<file path="config.mk">
export PLATFORM = ihp-sg13g2
export DESIGN_NAME = pc_fetch_sequencer
export DESIGN_NICKNAME = d
export VERILOG_FILES = /design/src/rtl/pc_fetch_sequencer.sv
export SDC_FILE = /design/constraint.sdc
export NUM_CORES = 1
export LEC_CHECK = 0
export BUFFER_PORTS_ARGS = -buffer_cell sg13g2_buf_2
export CORE_ASPECT_RATIO = 0.75
export CORE_UTILIZATION = 30
export CTS_CLUSTER_SIZE = 8
export DETAILED_ROUTE_END_ITERATION = 7
export PLACE_DENSITY_LB_ADDON = 0.3
export SLEW_MARGIN = 20
export SYNTH_ARGS = -nofsm -noshare
export SYNTH_HDL_FRONTEND = slang
export SYNTH_SLANG_ARGS = --single-unit
</file>
<file path="constraint.sdc">
create_clock -name clk -period 1.4 [get_ports clk]
set_input_delay 0.42 -clock clk [delete_from_list [all_inputs] [get_ports clk]]
set_output_delay 0.42 -clock clk [all_outputs]
set_load 0.05 [all_outputs]
</file>
<file path="src/rtl/pc_fetch_sequencer.sv">
// Program-counter sequencer for the fetch stage: owns the PC, drives the imem read enable and
// holds a fixed-length flush window after a taken branch.
module pc_fetch_sequencer #(
  parameter int unsigned ADDR_W       = 14,
  parameter int unsigned RESET_ADDR   = 0,
  parameter int unsigned FLUSH_CYCLES = 2
) (
  input  logic              clk,
  input  logic              reset,
  input  logic              start,
  input  logic [ADDR_W-1:0] start_addr,
  input  logic              stall,
  input  logic              halt_req,
  input  logic              br_taken,
  input  logic [ADDR_W-1:0] br_target,
  output logic [ADDR_W-1:0] pc,
  output logic [ADDR_W-1:0] ins_inc_addr,
  output logic              imem_rd_en,
  output logic              flush,
  output logic              busy,
  output logic              halted
);

  localparam logic [ADDR_W-1:0] ResetPc   = ADDR_W'(RESET_ADDR);
  localparam logic [2:0]        FlushInit = 3'(FLUSH_CYCLES);
  localparam bit                HasFlush  = (FLUSH_CYCLES != 0);

  typedef enum logic [1:0] {StIdle, StRun, StFlush, StHalt} state_e;

  state_e            state_q, state_d;
  logic [ADDR_W-1:0] pc_q, pc_d;
  logic [2:0]        fcnt_q, fcnt_d;
  logic [ADDR_W-1:0] pc_inc;

  assign pc_inc = pc_q + ADDR_W'(1);

  always_comb begin
    state_d = state_q;
    pc_d    = pc_q;
    fcnt_d  = fcnt_q;
    unique case (state_q)
      StIdle, StHalt: begin
        if (start) begin
          pc_d    = start_addr;
          fcnt_d  = '0;
          state_d = StRun;
        end
      end
      StRun: begin
        if (halt_req) begin
          state_d = StHalt;
        end else if (br_taken) begin
          // Redirect wins over stall so a resolved branch is never lost.
          pc_d = br_target;
          if (HasFlush) begin
            fcnt_d  = FlushInit;
            state_d = StFlush;
          end
        end else if (!stall) begin
          pc_d = pc_inc;
        end
      end
      StFlush: begin
        // br_taken here belongs to a killed instruction and is ignored.
        if (halt_req) begin
          fcnt_d  = '0;
          state_d = StHalt;
        end else if (!stall) begin
          pc_d   = pc_inc;
          fcnt_d = fcnt_q - 3'd1;
          if (fcnt_q == 3'd1) begin
            state_d = StRun;
          end
        end
      end
      default: state_d = StIdle;
    endcase
  end

  always_ff @(posedge clk or posedge reset) begin
    if (reset) begin
      state_q <= StIdle;
      pc_q    <= ResetPc;
      fcnt_q  <= '0;
    end else begin
      state_q <= state_d;
      pc_q    <= pc_d;
      fcnt_q  <= fcnt_d;
    end
  end

  always_comb begin
    pc           = pc_q;
    ins_inc_addr = pc_inc;
    busy         = (state_q == StRun) || (state_q == StFlush);
    imem_rd_en   = busy && !stall;
    flush        = (state_q == StFlush);
    halted       = (state_q == StHalt);
  end

endmodule
</file>
==> impl_metrics.ini, run 1 <==
[placement]
placed_area_mm2 = 0.00370
gp_congestion = 0.506
portBuffers = 65
dpl.hpwl_um = 6980

[die]
die_area_mm2 = 0.0179
num_rows = 22
die_height_um = 120
io-pin-count = 66
taps = 0
core_area_mm2 = 0.00942
fp.dieW_um = 149
initial_core_util = 0.309

[timing]
drv_fanout = 0
fin_ws_ns = -0.169
fin_crit_sh = 1.12
fin_crit_ns = 1.57
finalHoldViolCount = 0
fmax_mhz = 638
relSlewSlack = 0.895
slew_viol_final = 0
worstMarginPinSlew_ns = 0.264
rsz0062_at_grt = true
finalSetupViolations = 10
skew_ns = 0.0107

[logic_synthesis]
synth_most_common_cell = nor2_1
synthTopCellsByCount = nor2_1 (41), o21ai_1 (30), dfrbpq_1 (19), a221oi_1 (17), a22oi_1 (17)
syn_area_mm2 = 0.00291
syn_area_per_cell_um2 = 13.2
syn-instance-count = 220
yosys.area.top_type = dfrbpq_1
synth_nets = 254
yosysSeqAreaShare = 0.320
yosys-top-cells-area = dfrbpq_1 (32%), nor2_1 (10%), o21ai_1 (9.4%), a221oi_1 (8.5%), a22oi_1 (6.3%)
synth_top_area_share = 0.320
synthDistinctLibCells = 27
ys_seq_elements = 19
synth_ff_type = dfrbpq_1
ys_warn_count = 1

[clock_tree]
htreeDepth = 2
ctsHoldBuffers = 0
clk_pin_slew_worst_paths_ns = 0.05
insertion_delay_ns = 0.19
cts_tree = built
root_buffer = buf_4
cts.path.max_buffers = 2
cts_buffers = 5
cts_sinks = 19

[power]
design_power_total_mw = 4.31
p_leak_nw = 346
p_per_area_mw_per_mm2 = 1030
ir_worst_vdd_uv = 9600

[layout]
fillCellCount = 624
num-nets-final = 375
antenna_cells = 0
final_cell_area_mm2 = 0.00419
area_growth_syn_to_layout_pct = 44.0
final_layout_size_suffix_gt1_frac = 0.310

[global_routing]
grt_pass1_wl_um = 13700
grt_start_max_net_pins = 9
grt_use_total = 0.0683
grt_overflow_total = 0
grt_pass1_vias = 2080
antenna_found_initial = 0

[status]
status = complete, but fails checks
violations = negative setup slack

[worst_setup_path]
crit_type = flip-flop to output port
crit_path_end_kind = output port
startpoint_type = flip-flop
crit_required_ns = 0.98
cp.arrival_ns = 1.15
crit_fanout = 7

[routing]
drtPass1Iterations = 4
top_layer_used = Metal4
wl_per_cell_um = 26.0
wl_um = 8910
wl_metal3_um = 4550
drt_iter0_drc = 110
metal2_length_um = 3960
drcViolationCount = 0
num_vias = 2046
ant_nets = 0
via_per_inst = 5.98
wl_metal4_um = 399

[min_path]
hp-class = flip-flop to flip-flop

[run]
drv_cap = 0
==> worst max-delay path, stage by stage, from the launching register on <==
cell and delay, ns:
dfrbpq_2 0.19, nand4_1 0.14, buf_4 0.13, nor4_2 0.19
xor2_1 0.19, buf_8 0.12
==> through the flow <==
step / cells / TNS [ns] / utilization / setup WS, ns / hold slack, ns
floorplan: 220 / -1.47 / - / -0.238 / 0.276
detailed placement: 313 / 0 / 0.393 / 0.0265 / 0.306
finish: 342 / -1.01 / 0.445 / -0.169 / 0.311
global route: 342 / -1.79 / 0.445 / -0.233 / 0.347
global placement: 313 / 0 / 0.393 / 0.0596 / 0.295
CTS: 330 / -0.835 / 0.428 / -0.165 / 0.318
==> cells by family (layout without fill, tap and decap cells) <==
kind of cell | count (synthesis) | count (layout) | synth area share
xor gates and xnor gates | 14 | 14 | 0.0699
AOI/OAI and AO/OA | 71 | 71 | 0.265
muxes | 2 | 2 | 0.0125
DFF | 19 | 19 | 0.320
buffers and inverters | 28 | 150 | 0.0780
and+or+nand+nor | 86 | 86 | 0.255
==> area by class of cell <==
class                      instances  area [um2]  area share
multi-input combinational        173        1780       0.425
inverter                          12        68.9      0.0165
clock buffer                       7        87.1      0.0208
sequential                        19         951       0.227
timing repair buffer             130        1290       0.309
clock inverter                     1        5.44     0.00130
==> cells in the final DEF (no fill, tap or decap), types with 6 or more instances in the layout <==
cell type  count
a21oi_1        6
a221oi_1      17
a22oi_1       17
buf_1         55
buf_2         60
buf_4          9
buf_8         13
dfrbpq_1       8
dfrbpq_2      11
inv_1         11
nand2_1        7
nor2_1        40
nor3_1         6
o21ai_1       30
xnor2_1        9
==> path summary, 6_finish.rpt <==
kind | startpoint | end | slack (ns) | cells after the start
worst max register to register | pc[0] | pc[6] | 0.17 | 9
max in group asynchronous | reset | pc[4] | 0.54 | 3
worst min-delay path | fcnt_q[2] | fcnt_q[2] | 0.31 | 2
worst max-delay path | pc[3] | ins_inc_addr[11] | -0.17 | 5
min in group asynchronous | reset | pc[7] | 0.56 | 2
worst min register to register | fcnt_q[2] | fcnt_q[2] | 0.31 | 2
==> power by group <==
group	total (mW)	internal, mW	switching, mW
clock	0.288	0.150	0.138
sequential	1.23	1.10	0.124
combinational	2.79	1.01	1.78
total	4.31	2.27	2.04
==> metal layers <==
| metal | track usage | vias up |
|---|---|---|
| Metal1 | - | 1056 |
| Metal5 | 0 | - |
| Metal4 | 0.00263 | 0 |
| Metal3 | 0.125 | 73 |
| Metal2 | 0.148 | 917 |
==> timing repair <==
action | CTS | global route
setup buffers | 9 | 12
resized for setup | 28 | 13
pin swaps | 9 | 10
setup endpoints to repair | 9 | 14
==> sequential cells by signal (all words and copies together) (netlist names) <==
| register | cells |
|---|---|
| state_q | 2 |
| pc | 14 |
| fcnt_q | 3 |
No activity file was read; power rests on OpenSTA's default activity.
==> run 2: changes to the inputs <==
- GPL_TIMING_DRIVEN: default -> 0
==> impl_metrics.ini, run 2 (synthesis results as in run 1) <==
[timing]
finalHoldViolCount = 0
drv_fanout = 0
finalSetupViolations = 10
fin_crit_sh = 1.16
rsz0062_at_grt = true
relSlewSlack = 0.898
skew_ns = 0.00506
fmax_mhz = 615
slew_viol_final = 0
fin_crit_ns = 1.63
fin_ws_ns = -0.227
worstMarginPinSlew_ns = 0.255

[global_routing]
grt_use_total = 0.0720
antenna_found_initial = 0
grt_overflow_total = 0
grt_pass1_wl_um = 14400
grt_start_max_net_pins = 9
grt_pass1_vias = 2106

[power]
clkPwrFrac = 0.062
p_seq_frac = 0.274
switching_share = 0.456
design_power_total_mw = 4.76
p_int_mw = 2.59
p_per_area_mw_per_mm2 = 1050
ir_worst_vdd_uv = 12600
combPwrFrac = 0.664
p_leak_nw = 329
switchingPower_mw = 2.17

[clock_tree]
cts_buffers = 5
cts_sinks = 19
ctsHoldBuffers = 0
cts_tree = built
htreeDepth = 2
clk_pin_slew_worst_paths_ns = 0.05
cts.path.max_buffers = 2
root_buffer = buf_4
insertion_delay_ns = 0.19

[min_path]
hp-class = flip-flop to flip-flop
hold_depth = 2

[placement]
portBuffers = 63
dpl.hpwl_um = 7260
gp_congestion = 0.510

[die]
die_height_um = 120
die_area_mm2 = 0.0179
io-pin-count = 66
initial_core_util = 0.309
taps = 0
core_area_mm2 = 0.00942
fp.dieW_um = 149
num_rows = 22

[layout]
num-nets-final = 396
final_util = 0.481
layout_commonest_cell = buf_1
largest_reg_flops = 14
area_growth_syn_to_layout_pct = 55.8
final_layout_size_suffix_gt1_frac = 0.350
most-common-layout-cells = buf_1 (62), buf_2 (59), nor2_1 (39)
antenna_cells = 0

[routing]
num_vias = 2098
via_per_inst = 5.78
ant_nets = 0
drcViolationCount = 0
drt_iter0_drc = 147
wl_per_cell_um = 27.8
wl_um = 10100
drtPass1Iterations = 4

[worst_setup_path]
crit_path_end_kind = output port
rr_worst_depth = 11
crit_required_ns = 0.98
slowest_stage = dfrbpq_2
crit_type = flip-flop to output port
crit_fanout = 6
critical_path.top_delay_family = simple AND/OR/NAND/NOR gates
critical_path.max_stage_delay_ns = 0.23
crit_cells = 5
startpoint_type = flip-flop
cp.arrival_ns = 1.21
timing.critical_path.buf_inv = 2
crit_chain = nand4_1, buf_4, nor4_2, xor2_1, buf_8

[run]
drv_cap = 0

[status]
status = complete, but fails checks
violations = negative setup slack
## run 2: per-layer routing
layer,wire length (um),global-route usage,vias up
Metal5,0,0,-
Metal4,353,0,0
Metal3,4900,0.130,67
Metal2,4840,0.162,931
Metal1,-,-,1100
## run 2: area by class of cell
class / instances / area, um2
multi-input cells: 173 / 1800
inverters: 12 / 68.9
clock buffers: 7 / 87.1
fillers: 617 / 4890
repair buffers: 137 / 1420
flip-flops and latches: 19 / 956
clock inverters: 1 / 5.44
plain buffers: 14 / 200
## run 2: worst register-to-register path: stages, from the launching register on
cell,delay [ns]
dfrbpq_2,0.21
buf_8,0.08
buf_8,0.07
xor2_1,0.13
buf_1,0.09
buf_1,0.08
nand2_1,0.06
o21ai_1,0.05
buf_4,0.12
buf_4,0.09
buf_4,0.12
o21ai_1,0.07
## run 2: timing repair
action                     CTS  global route
setup endpoints to repair   29            27
gates resized for setup     50            22
pin swaps                   18            18
setup buffers               27            31
## run 2: final timing paths
| kind | end | slack (ns) | startpoint |
|---|---|---|---|
| min reg2reg | pc[10] | 0.33 | pc[10] |
| min in group asynchronous | pc[9] | 0.64 | reset |
| max | ins_inc_addr[13] | -0.23 | pc[5] |
| max reg2reg | pc[2] | 0.10 | state_q[0] |
| max in group asynchronous | pc[10] | 0.44 | reset |
| min | pc[10] | 0.33 | pc[10] |
## run 2: power groups by stage
stage | clock network (mW) | logic [mW] | registers [mW]
2_1_floorplan | 0 | 1.40 | 1.57
3_3_place_gp | 0 | 2.32 | 1.32
3_5_place_dp | 0 | 2.43 | 1.31
4_1_cts | 0.297 | 2.84 | 1.32
5_1_grt | 0.322 | 3.37 | 1.33
6_report | 0.293 | 3.16 | 1.31
## run 2: metrics by stage
step,cells,hold WS (ns),setup slack (ns),cell area (um2),TNS (ns)
after global routing,363,0.348,-0.288,4530,-2.43
after global placement,283,0.300,-0.241,3530,-1.18
after detailed placement,299,0.313,-0.327,3650,-5.65
final,363,0.327,-0.227,4530,-1.67
after floorplan,220,0.276,-0.238,2960,-1.47
after CTS,332,0.329,-0.223,4180,-1.49
==> run 3: changes to the inputs <==
- CTS_BUF_LIST: default -> sg13g2_buf_4
==> impl_metrics.ini, run 3 (synthesis results as in run 1) <==
[worst_setup_path]
crit_path_end_kind = output port
crit_type = flip-flop to output port
startpoint = pc[5]
startpoint_type = flip-flop
crit_required_ns = 0.98
ff2ff_setup_slack_ns = 0.10
crit_fanout = 6
cp.arrival_ns = 1.21
worstReg2RegStart = state_q[0]
rr_worst_depth = 7
crit_end = ins_inc_addr[13]
r2r_end = pc[4]

[timing]
slew_viol_final = 0
relSlewSlack = 0.898
skew_ns = 0.00552
worstMarginPinSlew_ns = 0.255
fmax_mhz = 615
fin_ws_ns = -0.226
fin_crit_sh = 1.16
finalHoldViolCount = 0
fin_crit_ns = 1.63
hold_ws_ns = 0.327
drv_fanout = 0
finalSetupViolations = 10
rsz0062_at_grt = true

[die]
taps = 0
num_rows = 22
fp.dieW_um = 149
io-pin-count = 66
initial_core_util = 0.309
die_height_um = 120
core_area_mm2 = 0.00942
die_area_mm2 = 0.0179

[run]
drv_cap = 0

[routing]
wl_metal4_um = 306
wl_metal3_um = 4900
drtPass1Iterations = 4
wl_um = 10100
drt_iter0_drc = 151
ant_nets = 0
metal2_length_um = 4890
num_vias = 2115
wl_per_cell_um = 27.8
drcViolationCount = 0
via_per_inst = 5.83

[layout]
fillCellCount = 615
most-common-layout-cells = buf_1 (60), buf_2 (59), nor2_1 (39)
area_growth_syn_to_layout_pct = 56.4
layout_commonest_cell = buf_1
num-nets-final = 396
stdcell_count = 363
largest_reg_flops = 14
antenna_cells = 0
final_layout_size_suffix_gt1_frac = 0.350

[clock_tree]
cts_tree = built
clk_pin_slew_worst_paths_ns = 0.05
cts_sinks = 19
insertion_delay_ns = 0.19
root_buffer = buf_4
cts.path.max_buffers = 2
htreeDepth = 2
cts_buffers = 5

[placement]
portBuffers = 63
dpl.hpwl_um = 7260
dpl.cell_count = 299
gp_congestion = 0.510

[global_routing]
grt_use_total = 0.0720
grt_overflow_total = 0
grt_pass1_wl_um = 14400
antenna_found_initial = 0
grt_pass1_vias = 2106
grt_start_max_net_pins = 9

[power]
p_leak_nw = 329
design_power_total_mw = 4.77
ir_worst_vdd_uv = 12600
p_per_area_mw_per_mm2 = 1050

[status]
violations = negative setup slack
status = complete, but fails checks

[min_path]
hp-class = flip-flop to flip-flop
[run 3: changes by cell type in the layout (fill, tap and decap cells not counted)]
cell    delta
buf_1      -2
inv_1      +2
buf_16     +1
buf_8      -1
[run 3: area by class of cell]
type	instances	area [um2]	share of cell area
plain buffers	14	200	0.0439
clock buffers	5	72.6	0.0160
clock inverters	3	16.3	0.00359
inverters	12	68.9	0.0152
multi-input cells	173	1800	0.395
flip-flops and latches	19	956	0.210
repair buffers	137	1440	0.316
[run 3: worst min path at each step]
stage | slack [ns] | depth (start not counted) | endpoint | start
after floorplan | 0.28 | 2 | fcnt_q[2] | fcnt_q[2]
after global placement | 0.30 | 2 | fcnt_q[2] | fcnt_q[2]
after detailed placement | 0.31 | 2 | fcnt_q[2] | fcnt_q[2]
after CTS | 0.33 | 2 | pc[11] | pc[11]
after global routing | 0.35 | 2 | pc[10] | pc[10]
final | 0.33 | 2 | pc[10] | pc[10]
[run 3: report_power, final]
| group | switching [mW] | total (mW) | internal (mW) |
|---|---|---|---|
| clock network | 0.146 | 0.285 | 0.138 |
| logic | 1.84 | 3.18 | 1.34 |
| registers | 0.193 | 1.31 | 1.11 |
[run 3: critical path, cell delays in order, from the launching register on]
cell	delay, ns
dfrbpq_2	0.23
nand4_1	0.13
buf_4	0.13
nor4_2	0.19
xor2_1	0.20
buf_8	0.13
[run 3: metrics by stage]
step	setup slack [ns]	setup TNS (ns)	cell area [um2]	utilization
5_1_grt	-0.288	-2.43	4550	0.483
4_1_cts	-0.223	-1.49	4180	0.443
3_3_place_gp	-0.241	-1.18	3530	0.375
3_5_place_dp	-0.327	-5.65	3650	0.387
6_report	-0.226	-1.70	4550	0.483
2_1_floorplan	-0.238	-1.47	2960	-
[run 3: what timing repair did]
action                                  CTS  global route
pin swaps                                18            18
setup buffers                            27            31
endpoints found under the setup margin   29            27
gates resized for setup                  50            23
hold buffers                              0             0
cloned                                    0             0
[run 3: per-layer routing]
layer,global-route usage,part of all wire,vias to the layer above
Metal5,0,0,-
Metal3,0.130,0.49,62
Metal2,0.162,0.48,951
Metal1,-,-,1102
Metal4,0,0.030,0
